## src/rtl/mem_port_arbiter.sv

```systemverilog
// Arbitrates fetch and data requests onto one single-ported memory, tracking in-flight tags in order.
// Define MEM_ARB_PERF_CNT_EN to add the conflict / killed-response performance counters.
module mem_port_arbiter #(
   parameter int ADDR_W          = 32,
   parameter int DATA_W          = 32,
   parameter int MAX_OUTSTANDING = 2,
   parameter int STARVE_LIMIT    = 4
) (
   input  logic                clk_i,
   input  logic                rstn_i,
   input  logic                if_req_i,
   input  logic [ADDR_W-1:0]   if_addr_i,
   output logic                if_gnt_o,
   output logic                if_rvalid_o,
   output logic [DATA_W-1:0]   if_rdata_o,
   input  logic                dm_req_i,
   input  logic                dm_we_i,
   input  logic [DATA_W/8-1:0] dm_be_i,
   input  logic [ADDR_W-1:0]   dm_addr_i,
   input  logic [DATA_W-1:0]   dm_wdata_i,
   output logic                dm_gnt_o,
   output logic                dm_rvalid_o,
   output logic [DATA_W-1:0]   dm_rdata_o,
   output logic                mem_req_o,
   output logic                mem_we_o,
   output logic [DATA_W/8-1:0] mem_be_o,
   output logic [ADDR_W-1:0]   mem_addr_o,
   output logic [DATA_W-1:0]   mem_wdata_o,
   input  logic                mem_gnt_i,
   input  logic                mem_rvalid_i,
   input  logic [DATA_W-1:0]   mem_rdata_i,
   input  logic                flush_i,
   output logic                err_o
`ifdef MEM_ARB_PERF_CNT_EN
   ,
   output logic [31:0]         perf_conflict_o,
   output logic [31:0]         perf_killed_o
`endif
);

   localparam int DEPTH = MAX_OUTSTANDING;
   localparam int PTR_W = (DEPTH > 1) ? $clog2(DEPTH) : 1;
   localparam int CNT_W = $clog2(DEPTH + 1);
   localparam int STV_W = $clog2(STARVE_LIMIT + 1);
   localparam int BE_W  = DATA_W / 8;

   logic [DEPTH-1:0] valid_reg, valid_next;
   logic [DEPTH-1:0] src_reg, src_next;
   logic [DEPTH-1:0] killed_reg, killed_next;
   logic [PTR_W-1:0] wr_ptr_reg, wr_ptr_next;
   logic [PTR_W-1:0] rd_ptr_reg, rd_ptr_next;
   logic [CNT_W-1:0] count_reg, count_next;
   logic [STV_W-1:0] starve_reg, starve_next;
   logic             err_reg;

   logic full, sel_if, sel_dm, accept;
   logic head_valid, head_src, head_killed, pop, stray;

   function automatic logic [PTR_W-1:0] ptr_inc(input logic [PTR_W-1:0] p);
      return (p == PTR_W'(DEPTH - 1)) ? '0 : p + PTR_W'(1);
   endfunction

   // Outputs are held at zero while reset is asserted, even with requests pending.
   assign full   = (count_reg == CNT_W'(DEPTH));
   assign sel_if = rstn_i & ~full & if_req_i & (~dm_req_i | (starve_reg == STV_W'(STARVE_LIMIT)));
   assign sel_dm = rstn_i & ~full & dm_req_i & ~sel_if;
   assign accept = (sel_if | sel_dm) & mem_gnt_i;

   assign mem_req_o   = sel_if | sel_dm;
   assign mem_we_o    = sel_dm & dm_we_i;
   assign mem_be_o    = sel_dm ? dm_be_i : {BE_W{sel_if}};
   assign mem_addr_o  = sel_dm ? dm_addr_i : (sel_if ? if_addr_i : '0);
   assign mem_wdata_o = sel_dm ? dm_wdata_i : '0;
   assign if_gnt_o    = sel_if & mem_gnt_i;
   assign dm_gnt_o    = sel_dm & mem_gnt_i;

   // A flush in the same cycle as a fetch response suppresses that response too.
   assign head_valid  = valid_reg[rd_ptr_reg];
   assign head_src    = src_reg[rd_ptr_reg];
   assign head_killed = killed_reg[rd_ptr_reg] | flush_i;
   assign pop         = rstn_i & mem_rvalid_i & head_valid;
   assign stray       = mem_rvalid_i & ~head_valid;

   assign if_rvalid_o = pop & ~head_src & ~head_killed;
   assign dm_rvalid_o = pop & head_src;
   assign if_rdata_o  = if_rvalid_o ? mem_rdata_i : '0;
   assign dm_rdata_o  = dm_rvalid_o ? mem_rdata_i : '0;
   assign err_o       = err_reg;

   genvar gi;
   generate
      for (gi = 0; gi < DEPTH; gi++) begin : g_tag
         logic push_here, pop_here;
         assign push_here       = accept & (wr_ptr_reg == PTR_W'(gi));
         assign pop_here        = pop & (rd_ptr_reg == PTR_W'(gi));
         assign valid_next[gi]  = push_here | (valid_reg[gi] & ~pop_here);
         assign src_next[gi]    = push_here ? sel_dm : src_reg[gi];
         assign killed_next[gi] = push_here ? (sel_if & flush_i)
                                            : (killed_reg[gi] | (flush_i & valid_reg[gi] & ~src_reg[gi]));
      end
   endgenerate

   assign wr_ptr_next = accept ? ptr_inc(wr_ptr_reg) : wr_ptr_reg;
   assign rd_ptr_next = pop ? ptr_inc(rd_ptr_reg) : rd_ptr_reg;

   always_comb begin
      count_next = count_reg;
      if (accept && !pop) begin
         count_next = count_reg + CNT_W'(1);
      end else if (!accept && pop) begin
         count_next = count_reg - CNT_W'(1);
      end
   end

   always_comb begin
      starve_next = starve_reg;
      if (!if_req_i || if_gnt_o) begin
         starve_next = '0;
      end else if (dm_req_i && dm_gnt_o && (starve_reg != STV_W'(STARVE_LIMIT))) begin
         starve_next = starve_reg + STV_W'(1);
      end
   end

   always_ff @(posedge clk_i or negedge rstn_i) begin
      if (!rstn_i) begin
         valid_reg  <= '0;
         src_reg    <= '0;
         killed_reg <= '0;
         wr_ptr_reg <= '0;
         rd_ptr_reg <= '0;
         count_reg  <= '0;
         starve_reg <= '0;
         err_reg    <= 1'b0;
      end else begin
         valid_reg  <= valid_next;
         src_reg    <= src_next;
         killed_reg <= killed_next;
         wr_ptr_reg <= wr_ptr_next;
         rd_ptr_reg <= rd_ptr_next;
         count_reg  <= count_next;
         starve_reg <= starve_next;
         err_reg    <= err_reg | stray;
      end
   end

`ifdef MEM_ARB_PERF_CNT_EN
   logic [31:0] perf_conflict_reg, perf_killed_reg;

   always_ff @(posedge clk_i or negedge rstn_i) begin
      if (!rstn_i) begin
         perf_conflict_reg <= '0;
         perf_killed_reg   <= '0;
      end else begin
         if (if_req_i && dm_req_i) begin
            perf_conflict_reg <= perf_conflict_reg + 32'd1;
         end
         if (pop && !head_src && head_killed) begin
            perf_killed_reg <= perf_killed_reg + 32'd1;
         end
      end
   end

   assign perf_conflict_o = perf_conflict_reg;
   assign perf_killed_o   = perf_killed_reg;
`endif

endmodule

```

## config.mk

```make
export PLATFORM = asap7
export DESIGN_NAME = mem_port_arbiter
export DESIGN_NICKNAME = d
export VERILOG_FILES = /design/src/rtl/mem_port_arbiter.sv
export SDC_FILE = /design/constraint.sdc
export NUM_CORES = 1
export LEC_CHECK = 0
export BUFFER_PORTS_ARGS = -buffer_cell BUFx3_ASAP7_75t_R
export CORE_ASPECT_RATIO = 0.6
export CORE_MARGIN = 1.5
export CORE_UTILIZATION = 36
export CORNER = BC
export DETAILED_ROUTE_END_ITERATION = 16
export MAX_ROUTING_LAYER = M5
export PLACE_DENSITY = 0.84
export SYNTH_ARGS = -nofsm -noshare
export SYNTH_HDL_FRONTEND = slang
export SYNTH_SLANG_ARGS = --single-unit
```

## constraint.sdc

```tcl
# times in ps, capacitances in fF
create_clock -name clk_i -period 250 [get_ports clk_i]
set_clock_uncertainty 5 [all_clocks]
set_input_delay 12.5 -clock clk_i [delete_from_list [all_inputs] [get_ports clk_i]]
set_output_delay 12.5 -clock clk_i [all_outputs]
set_load 1 [all_outputs]
```

==> metrics, run 1 <==
sum of negative setup slack=0 ps; I/O pin total=279; die width=14.6 um; post-synthesis cell type count=33; Most used DFF post-synth=DFFASRHQNx1; Crit Path Class=register to primary output; Final HPWL DP=1.30 mm; Pins Over Slew Limit=0; final hold vios=0; Mean Syn Cell Area=0.118 um^2; final core occ=72.5%; Inserted Clock Buffers=3; largest net degree at the start of global routing=37; WL M4=165 um; WP buf/inv=3; Crit Path Max Fanout=11; HP Class=input pin to register; Port Buffers=278; 1st-iter DRT viols=between 90 and 100; synthesized area=28.9 um^2; CP startpoint kind=register; Initial Util=37.2%; Yosys reg bits=14; leakage=between 40 and 50 nW; RSZ-0062 raised after global routing=true; critical path cell sequence=INVx2 > AOI211x1 > OA211x2 > BUFx4f > AND2x2 > BUFx3; Pwr Density=13,500 mW/mm^2; M3 routed WL=610 um; clock-pin slew on the worst setup and hold paths=between 10 and 15 ps; aggregate global routing overflow=0; Crit-path slowest cell=DFFASRHQNx1; Mapped Cells=244; Finished Layout Cells=597; M2 WL=approximately 450 um; Inserted Diodes=0; # rows=25; Avg WL per Cell=roughly 2.5 um; CTS tree=done; maximum clock rate=4060 MHz; Top delay family on crit path=compound AO/OA/AOI/OAI gates; share of layout cells above drive strength 1=between 70% and 80%; Tot GR Track Use=15.2%; first-pass GRT wire length=between 2 and 2.5 mm; P&R area growth vs syn=95.0%; Worst EP arrival=229 ps; global placement routability congestion=0.642; CTS max path bufs=2; fin worst setup slack=between 3 and 4 ps; post-route ant nets=0; Worst setup EP type=primary output; final setup violation count=0; CP max stage delay=52 ps; Tightest Pin Transition=87.9 ps; status=complete, no violations; CTS Sinks=14; Seq/Total Area, Yosys=18.4%; peak supply drop=0.00438 V; DRC violations left=0; vias in the first global route=3,686; layout net count=688; Final Critical Period=246 ps; max-cap violations=0; htree depth=1; async set-reset flop share out of synthesis=100%; DIE AREA=145 um^2; First-pass DRT Iterations=2; worst slack, placed=just under 30 ps; overall routed net length=1.47 mm; flop-to-flop setup slack=57 ps; clock root buffer=BUFx4; Yosys warning count=1; via density per instance=6.43; max reg flops=3; Critical Path RT=233 ps; placed cells=573; via count=3,840; worst skew pair latency=37 ps; relative slew slack=between 70 and 80%; period utilisation layout=98.6%; Die Height=9.94 um; Core ar.=between 70 and 80 um^2
-- what timing repair did --
item,CTS,global route
endpoints found under the setup margin,56,77
pin swaps,2,2
resized for setup,0,5
hold buffers,10,0
gates cloned,1,1
hold endpoints to repair,22,0
setup buffers,2,6
-- final timing paths --
path	cells after the start	startpoint	endpoint
worst max-delay path	6	rd_ptr_reg	if_rdata_o[6]
worst min-delay path	5	mem_rvalid_i	valid_reg[1]
worst max register to register	4	count_reg[1]	killed_reg[1]
worst min register to register	1	valid_reg[0]	valid_reg[0]
max in group asynchronous	4	rstn_i	valid_reg[0]
min in group asynchronous	4	rstn_i	src_reg[0]
-- Yosys cell counts, drive strengths merged (2+ instances only) --
cell type / instances / area share [%]
AO21: 10 / 3.0
OR3: 3 / 1.1
INV: 14 / 2.3
OAI21: 3 / 1.2
DFFASRHQN: 14 / 18
BUF: 19 / 6.4
AND2: 100 / 32
OA211: 6 / 2.4
OA21: 4 / 1.4
AOI211: 4 / 2.4
AO22: 33 / 15
XNOR2: 4 / 2.2
AOI21: 2 / 0.81
AND3: 5 / 1.5
NAND2: 8 / 2.6
AO31: 2 / 1.6
NOR2: 4 / 1.2
-- cell type report --
class	instances	area, um^2
fillers	430	21.4
flip-flops and latches	14	5.31
inverters	14	0.671
tie cells	14	0.612
clock buffers	4	0.481
repair buffers	304	26.6
well taps	50	1.46
multi-input cells	197	21.1
-- placed cells by master, fill, tap and decap left out, drive strengths merged, types with 5 or more instances in the layout --
master / count
AND2: 100
AND3: 5
AO21: 10
AO22: 33
BUF: 308
DFFASRHQN: 14
INV: 14
NAND2: 8
OA211: 7
TIEHI: 14
-- through the flow --
stage	hold slack [ps]	power, mW	area, um^2
after floorplan	-9.40	0.443	29.4
after global placement	23.6	0.654	54.1
after detailed placement	23.3	0.661	54.1
final	6.61	0.761	56.3
after global routing	7.55	0.788	56.3
after CTS	6.28	0.749	55.6
-- where the power goes --
group          internal [mW]  switching, mW
registers              0.126         0.0466
logic                  0.310          0.203
clock network         0.0466         0.0290
total                  0.482          0.279
-- layer usage --
| layer | global-route usage [%] | share of wire [%] | up-vias |
|---|---|---|---|
| M7 | - | 0 | - |
| M1 | - | - | 1426 |
| M4 | 4.63 | 11 | 251 |
| M3 | 21.3 | 41 | 413 |
| M6 | - | 0 | 0 |
| M5 | 10.2 | 17 | 0 |
| M2 | 21.8 | 30 | 1750 |
-- worst min-delay path: stages --
cell and delay, ps:
BUFx2 10, BUFx3 13, NAND2x2 8, NOR2x1 9, OAI21x1 8
-- kinds of logic (layout without fill, tap and decap cells) --
logic type             after synthesis  count (layout)  synth area share (%)
XOR/XNOR                             4               4                  2.22
AND/OR/NAND/NOR                    124             124                  40.1
buffers and inverters               33             322                  8.69
AO/OA/AOI/OAI                       68              69                  30.5
flip-flops                          14              14                  18.4
other                                1              14                 0.152
(Power assumes the default switching activity.)
==> inputs of run 2 (changes only) <==
--- a/config.mk
+++ b/config.mk
@@ -15,2 +15,3 @@
 export PLACE_DENSITY = 0.84
+export SLEW_MARGIN = 10
 export SYNTH_ARGS = -nofsm -noshare
--- a/constraint.sdc
+++ b/constraint.sdc
@@ -5,2 +5,2 @@
 set_output_delay 12.5 -clock clk_i [all_outputs]
-set_load 1 [all_outputs]
+set_load 2 [all_outputs]
==> metrics, run 2 (same netlist as run 1, synthesis figures left out) <==
status=complete, but fails checks; failing checks=negative setup slack; Crit Path Class=register to primary output; overall routed net length=1.54 mm; M3 routed WL=648 um; Tot GR Track Use=15.1%; Crit-path slowest cell=OA211x2; Pins Over Slew Limit=0; worst slack, placed=roughly 26 ps; # rows=25; final setup violation count=4; HP Class=input pin to asynchronous set/reset pin; CP max stage delay=52 ps; Worst setup EP type=primary output; worst skew pair latency=38 ps; clock root buffer=BUFx4; clock-pin slew on the worst setup and hold paths=between 10 and 15 ps; commonest non-fill, non-tap cell in the layout=BUFx3; Initial Util=37.2%; DRC violations left=0; relative slew slack=73.4%; fin worst setup slack=-2.06 ps; First-pass DRT Iterations=2; htree depth=1; CTS max path bufs=2; layout net count=691; 1st-iter DRT viols=86; DIE AREA=approximately 140 um^2; Worst EP arrival=roughly 230 ps; Crit Path Max Fanout=7; most frequent cells in the layout=BUFx3 (272), AND2x2 (81), AO22x1 (33), BUFx6f (22), AND2x4 (19); final hold vios=0; P&R area growth vs syn=102%; CP startpoint kind=register; Critical Path RT=233 ps; Pwr Density=13,900 mW/mm^2; M2 WL=470 um; Top delay family on crit path=compound AO/OA/AOI/OAI gates; WP buf/inv=3; Die Height=around 9.9 um; I/O pin total=279; via count=3,973; vias in the first global route=approximately 3,600; Port Buffers=278; Final Critical Period=around 250 ps; max-cap violations=0; post-route ant nets=0; Final HPWL DP=1.30 mm; CTS Sinks=14; critical path cell sequence=BUFx3 > AND2x4 > AOI211x1 > OA211x2 > BUFx4f > AND2x2 > BUFx3; Inserted Clock Buffers=3; final core occ=roughly three quarters; WL M4=around 170 um; RSZ-0062 raised after global routing=true; CTS tree=done; max reg flops=3; Tightest Pin Transition=roughly 85 ps; Avg WL per Cell=between 2 and 3 um; first-pass GRT wire length=about 2.1 mm; share of layout cells above drive strength 1=roughly 80%; maximum clock rate=3970 MHz; largest net degree at the start of global routing=37; die width=14.6 um; Inserted Diodes=0; aggregate global routing overflow=0; Core ar.=just under 80 um^2; Worst Hold Margin=about 3.8 ps; CP most frequent cell=BUFx3; peak supply drop=0.00448 V; leakage=around 45 nW; Power Total=812 uW; via density per instance=around 6.6; global placement routability congestion=0.640; period utilisation layout=101%
==> run 2: changes by cell type in the layout (fill, tap and decap cells not counted) <==
| cell | previous run | this run |
|---|---|---|
| BUFx2 | 10 | 11 |
| AND2x4 | 9 | 19 |
| BUFx3 | 290 | 272 |
| AND2x2 | 91 | 81 |
| BUFx6f | 2 | 22 |
==> run 2: stage by stage <==
stage	setup TNS, ps	cell area [um^2]	cells
finish	-4.72	58.3	600
global route	-102	58.3	600
CTS	-0.486	55.8	592
detailed placement	0	54.1	573
global placement	0	54.1	573
floorplan	0	29.4	257
==> run 2: timing repair <==
item                       CTS  global route
setup buffers                3             6
hold buffers                11             0
pin swaps                    3            11
gates cloned                 1             2
hold endpoints to repair    22             0
gates resized for setup      1            55
setup endpoints to repair   57            92
==> run 2: path summary, 6_finish.rpt <==
check | from | to | slack (ps) | cells after the start
max | rd_ptr_reg | if_rdata_o[18] | -2 | 7
min | rstn_i | wr_ptr_reg | 4 | 4
max reg2reg | count_reg[0] | killed_reg[1] | 60 | 3
min reg2reg | src_reg[0] | src_reg[0] | 39 | 1
max in group asynchronous | rstn_i | starve_reg[0] | 218 | 4
min in group clk_i | flush_i | killed_reg[1] | 7 | 4
==> run 2: final cells by class <==
| class | instances | area [um^2] |
|---|---|---|
| flip-flops and latches | 14 | 5.31 |
| multi-input cells | 197 | 21.7 |
| tie cells | 14 | 0.612 |
| repair buffers | 307 | 28.0 |
| inverters | 14 | 0.671 |
| fillers | 426 | 19.4 |
| well taps | 50 | 1.46 |
| clock buffers | 4 | 0.481 |
==> run 2: tightest hold or removal path: cells and delay by family <==
kind	cells	cell delay, ps
buffers and inverters	4	57
==> run 2: power breakdown <==
group | leakage (nW) | internal, mW | total, mW | switching [mW]
combinational | 43.0 | 0.325 | 0.567 | 0.242
sequential | 1.63 | 0.126 | 0.170 | 0.0437
clock | 0.381 | 0.0466 | 0.0752 | 0.0287
==> run 2: routing by layer <==
metal  track usage, %  vias to the layer above  part of all wire, %
M5               10.3                        0                   17
M4               4.44                      245                   11
M2               22.8                     1855                   31
M7                  -                        -                    0
M6                  -                        0                    0
M3               20.4                      441                   42
M1                  -                     1432                    -
==> inputs of run 3 (changes only) <==
Settings changed: ABC_AREA set to 1, BUFFER_PORTS_ARGS -buffer_cell BUFx3_ASAP7_75t_R to not set, CORE_UTILIZATION 36 to 55, DONT_BUFFER_PORTS set to 1, PLACE_DENSITY 0.84 to 0.73.
==> metrics, run 3 <==
status=complete, no violations; layout net count=422; Inserted Clock Buffers=3; Yosys warning count=1; post-synthesis cell type count=26; net switching power=256 uW; Initial Util=between 50 and 60%; DIE AREA=107 um^2; Worst setup EP type=primary output; vias in the first global route=roughly 2,500; Mapped Cells=259; CTS Sinks=14; switch share=44.8%; fin worst setup slack=9.66 ps; Critical Path RT=233 ps; Tot GR Track Use=15.4%; Final Critical Period=240 ps; 1st-iter DRT viols=26; Port Buffers=0; Tightest Pin Transition=around 57 ps; Core ar.=50.4 um^2; max-cap violations=0; commonest non-fill, non-tap cell in the layout=AND2x2; post-synth top area share=between 20% and 30%; Pwr Density=18,000 mW/mm^2; Mean Syn Cell Area=0.113 um^2; worst slack, placed=40.3 ps; Crit-path slowest cell=DFFASRHQNx1; Most used DFF post-synth=DFFASRHQNx1; FF-to-FF Start=count_reg[1]; maximum clock rate=4160 MHz; CP max stage delay=52 ps; Yosys reg bits=14; leakage=19.8 nW; RSZ-0062 raised after global routing=false; Seq pwr share=a little over a quarter; worst skew pair latency=~32 ps; Die Height=about 8.6 um; Avg WL per Cell=3.60 um; Seq/Total Area, Yosys=between 15 and 20%; CTS tree=done; Inserted Diodes=0; largest net degree at the start of global routing=41; final hold vios=0; period utilisation layout=about 96%; via count=~2,700; Synth area leaders=AND2x2 (28%), DFFASRHQNx1 (18%), AO22x1 (14%), NAND2x1 (4.8%), AND2x4 (4.5%); peak supply drop=0.00631 V; relative slew slack=82.3%; Pins Over Slew Limit=0; Crit Path Class=register to primary output; Logic pwr share=a little over three fifths; HP Class=input pin to asynchronous set/reset pin; sum of negative setup slack=0 ps; # rows=20; CTS max path bufs=2; P&R area growth vs syn=8.79%; DRC violations left=0; Final HPWL DP=a little over 1 mm; max reg flops=3; share of layout cells above drive strength 1=between 50 and 60%; WP buf/inv=2; via density per instance=~8.5; Critical Path Source=count_reg[1]; clock root buffer=BUFx2; htree depth=1; global placement routability congestion=0.686; most instantiated cells after synthesis=AND2x2 (94), AO22x1 (32), INVx1 (18), NAND2x1 (16), DFFASRHQNx1 (14); async set-reset flop share out of synthesis=100%; most frequent cells in the layout=AND2x2 (94), AO22x1 (32), INVx1 (18), NAND2x1 (16), BUFx2 (16); flop-to-flop setup slack=32 ps; top-count cell post-synth=AND2x2; I/O pin total=279; Clk pwr share=11.0%; clock-pin slew on the worst setup and hold paths=20 ps; critical path cell sequence=INVx1 > AOI21x1 > NAND2x1 > NOR2x2 > BUFx3 > AO22x1; Power Total=571 uW; CP startpoint kind=register; Worst Hold Margin=0.826 ps; First-pass DRT Iterations=2; Worst EP arrival=between 200 and 250 ps; Crit Path Max Fanout=26; dominant cell type by area after synthesis=AND2x2; Power Internal=315 uW; final core occ=~63%; die width=12.4 um; first-pass GRT wire length=1.56 mm; Top delay family on crit path=flip-flops; post-route ant nets=0; synthesized area=29.2 um^2; overall routed net length=1.16 mm; aggregate global routing overflow=0; final setup violation count=0
-- run 3: cell count changes after synthesis, sizes merged, moves of 3 or more --
cell,previous run,this run
AND3,5,2
OR3,3,0
NAND2,8,17
XNOR2,4,1
OA211,6,0
NOR2,4,12
AND2,100,103
AOI21,2,8
INV,14,20
OAI21,3,8
XOR2,0,4
AOI211,4,1
-- run 3: layout make-up --
class,count,area [um^2]
clock buffer,4,0.394
sequential,14,5.31
tie,14,0.612
tap,40,1.17
multi-input combinational,206,21.4
fill,272,18.7
timing repair buffer,23,1.97
inverter,20,0.933
-- run 3: metrics by stage --
step	std cells	instance area (um^2)
2_1_floorplan	272	29.7
3_3_place_gp	299	29.9
3_5_place_dp	299	29.9
4_1_cts	316	31.2
5_1_grt	321	31.7
6_report	321	31.7
-- run 3: logic make-up after synthesis --
group	count (synthesis)	share of synthesized area [%]
other cells	1	0.150
xor+xnor	5	2.75
simple gates	141	45.5
buf+inv	38	8.65
compound gates	60	24.8
flops	14	18.2
-- run 3: worst paths after layout --
kind	to	cells past startpoint
max	mem_addr_o[30]	6
min	err_o	3
max reg2reg	starve_reg[1]	9
min reg2reg	src_reg[0]	1
max in group asynchronous	starve_reg[2]	3
min in group clk_i	killed_reg[0]	4
-- run 3: repair_timing --
item,CTS,global route
hold buffers,13,0
hold endpoints to repair,26,0
endpoints found under the setup margin,0,72
setup buffers,0,5
resized for setup,0,2
-- run 3: power groups by stage --
stage          clock network, mW  logic, mW  registers, mW
3_5_place_dp                   0      0.335          0.155
4_1_cts                   0.0639      0.343          0.153
2_1_floorplan                  0      0.316          0.151
5_1_grt                   0.0663      0.370          0.154
3_3_place_gp                   0      0.333          0.154
6_report                  0.0627      0.356          0.152
-- run 3: layer usage --
| layer | part of all wire [%] | wire length (um) | vias to the layer above | global-route usage, % |
|---|---|---|---|---|
| M7 | 0 | 0 | - | - |
| M6 | 0 | 0 | 0 | - |
| M5 | 20 | 232 | 0 | 13.5 |
| M4 | 20 | 231 | 225 | 11.0 |
| M3 | 34 | 399 | 359 | 17.2 |
| M2 | 25 | 294 | 1264 | 18.9 |
| M1 | - | - | 872 | - |
-- run 3: worst reg2reg max path: stages (launching register included) --
cell and delay, ps:
DFFASRHQNx1 52, INVx1 18, AOI21x1 17, NAND2x1 19, NOR2x2 21, AOI21x1 28, OAI21x1 13, BUFx2 16
NOR2x1 6, BUFx2 13
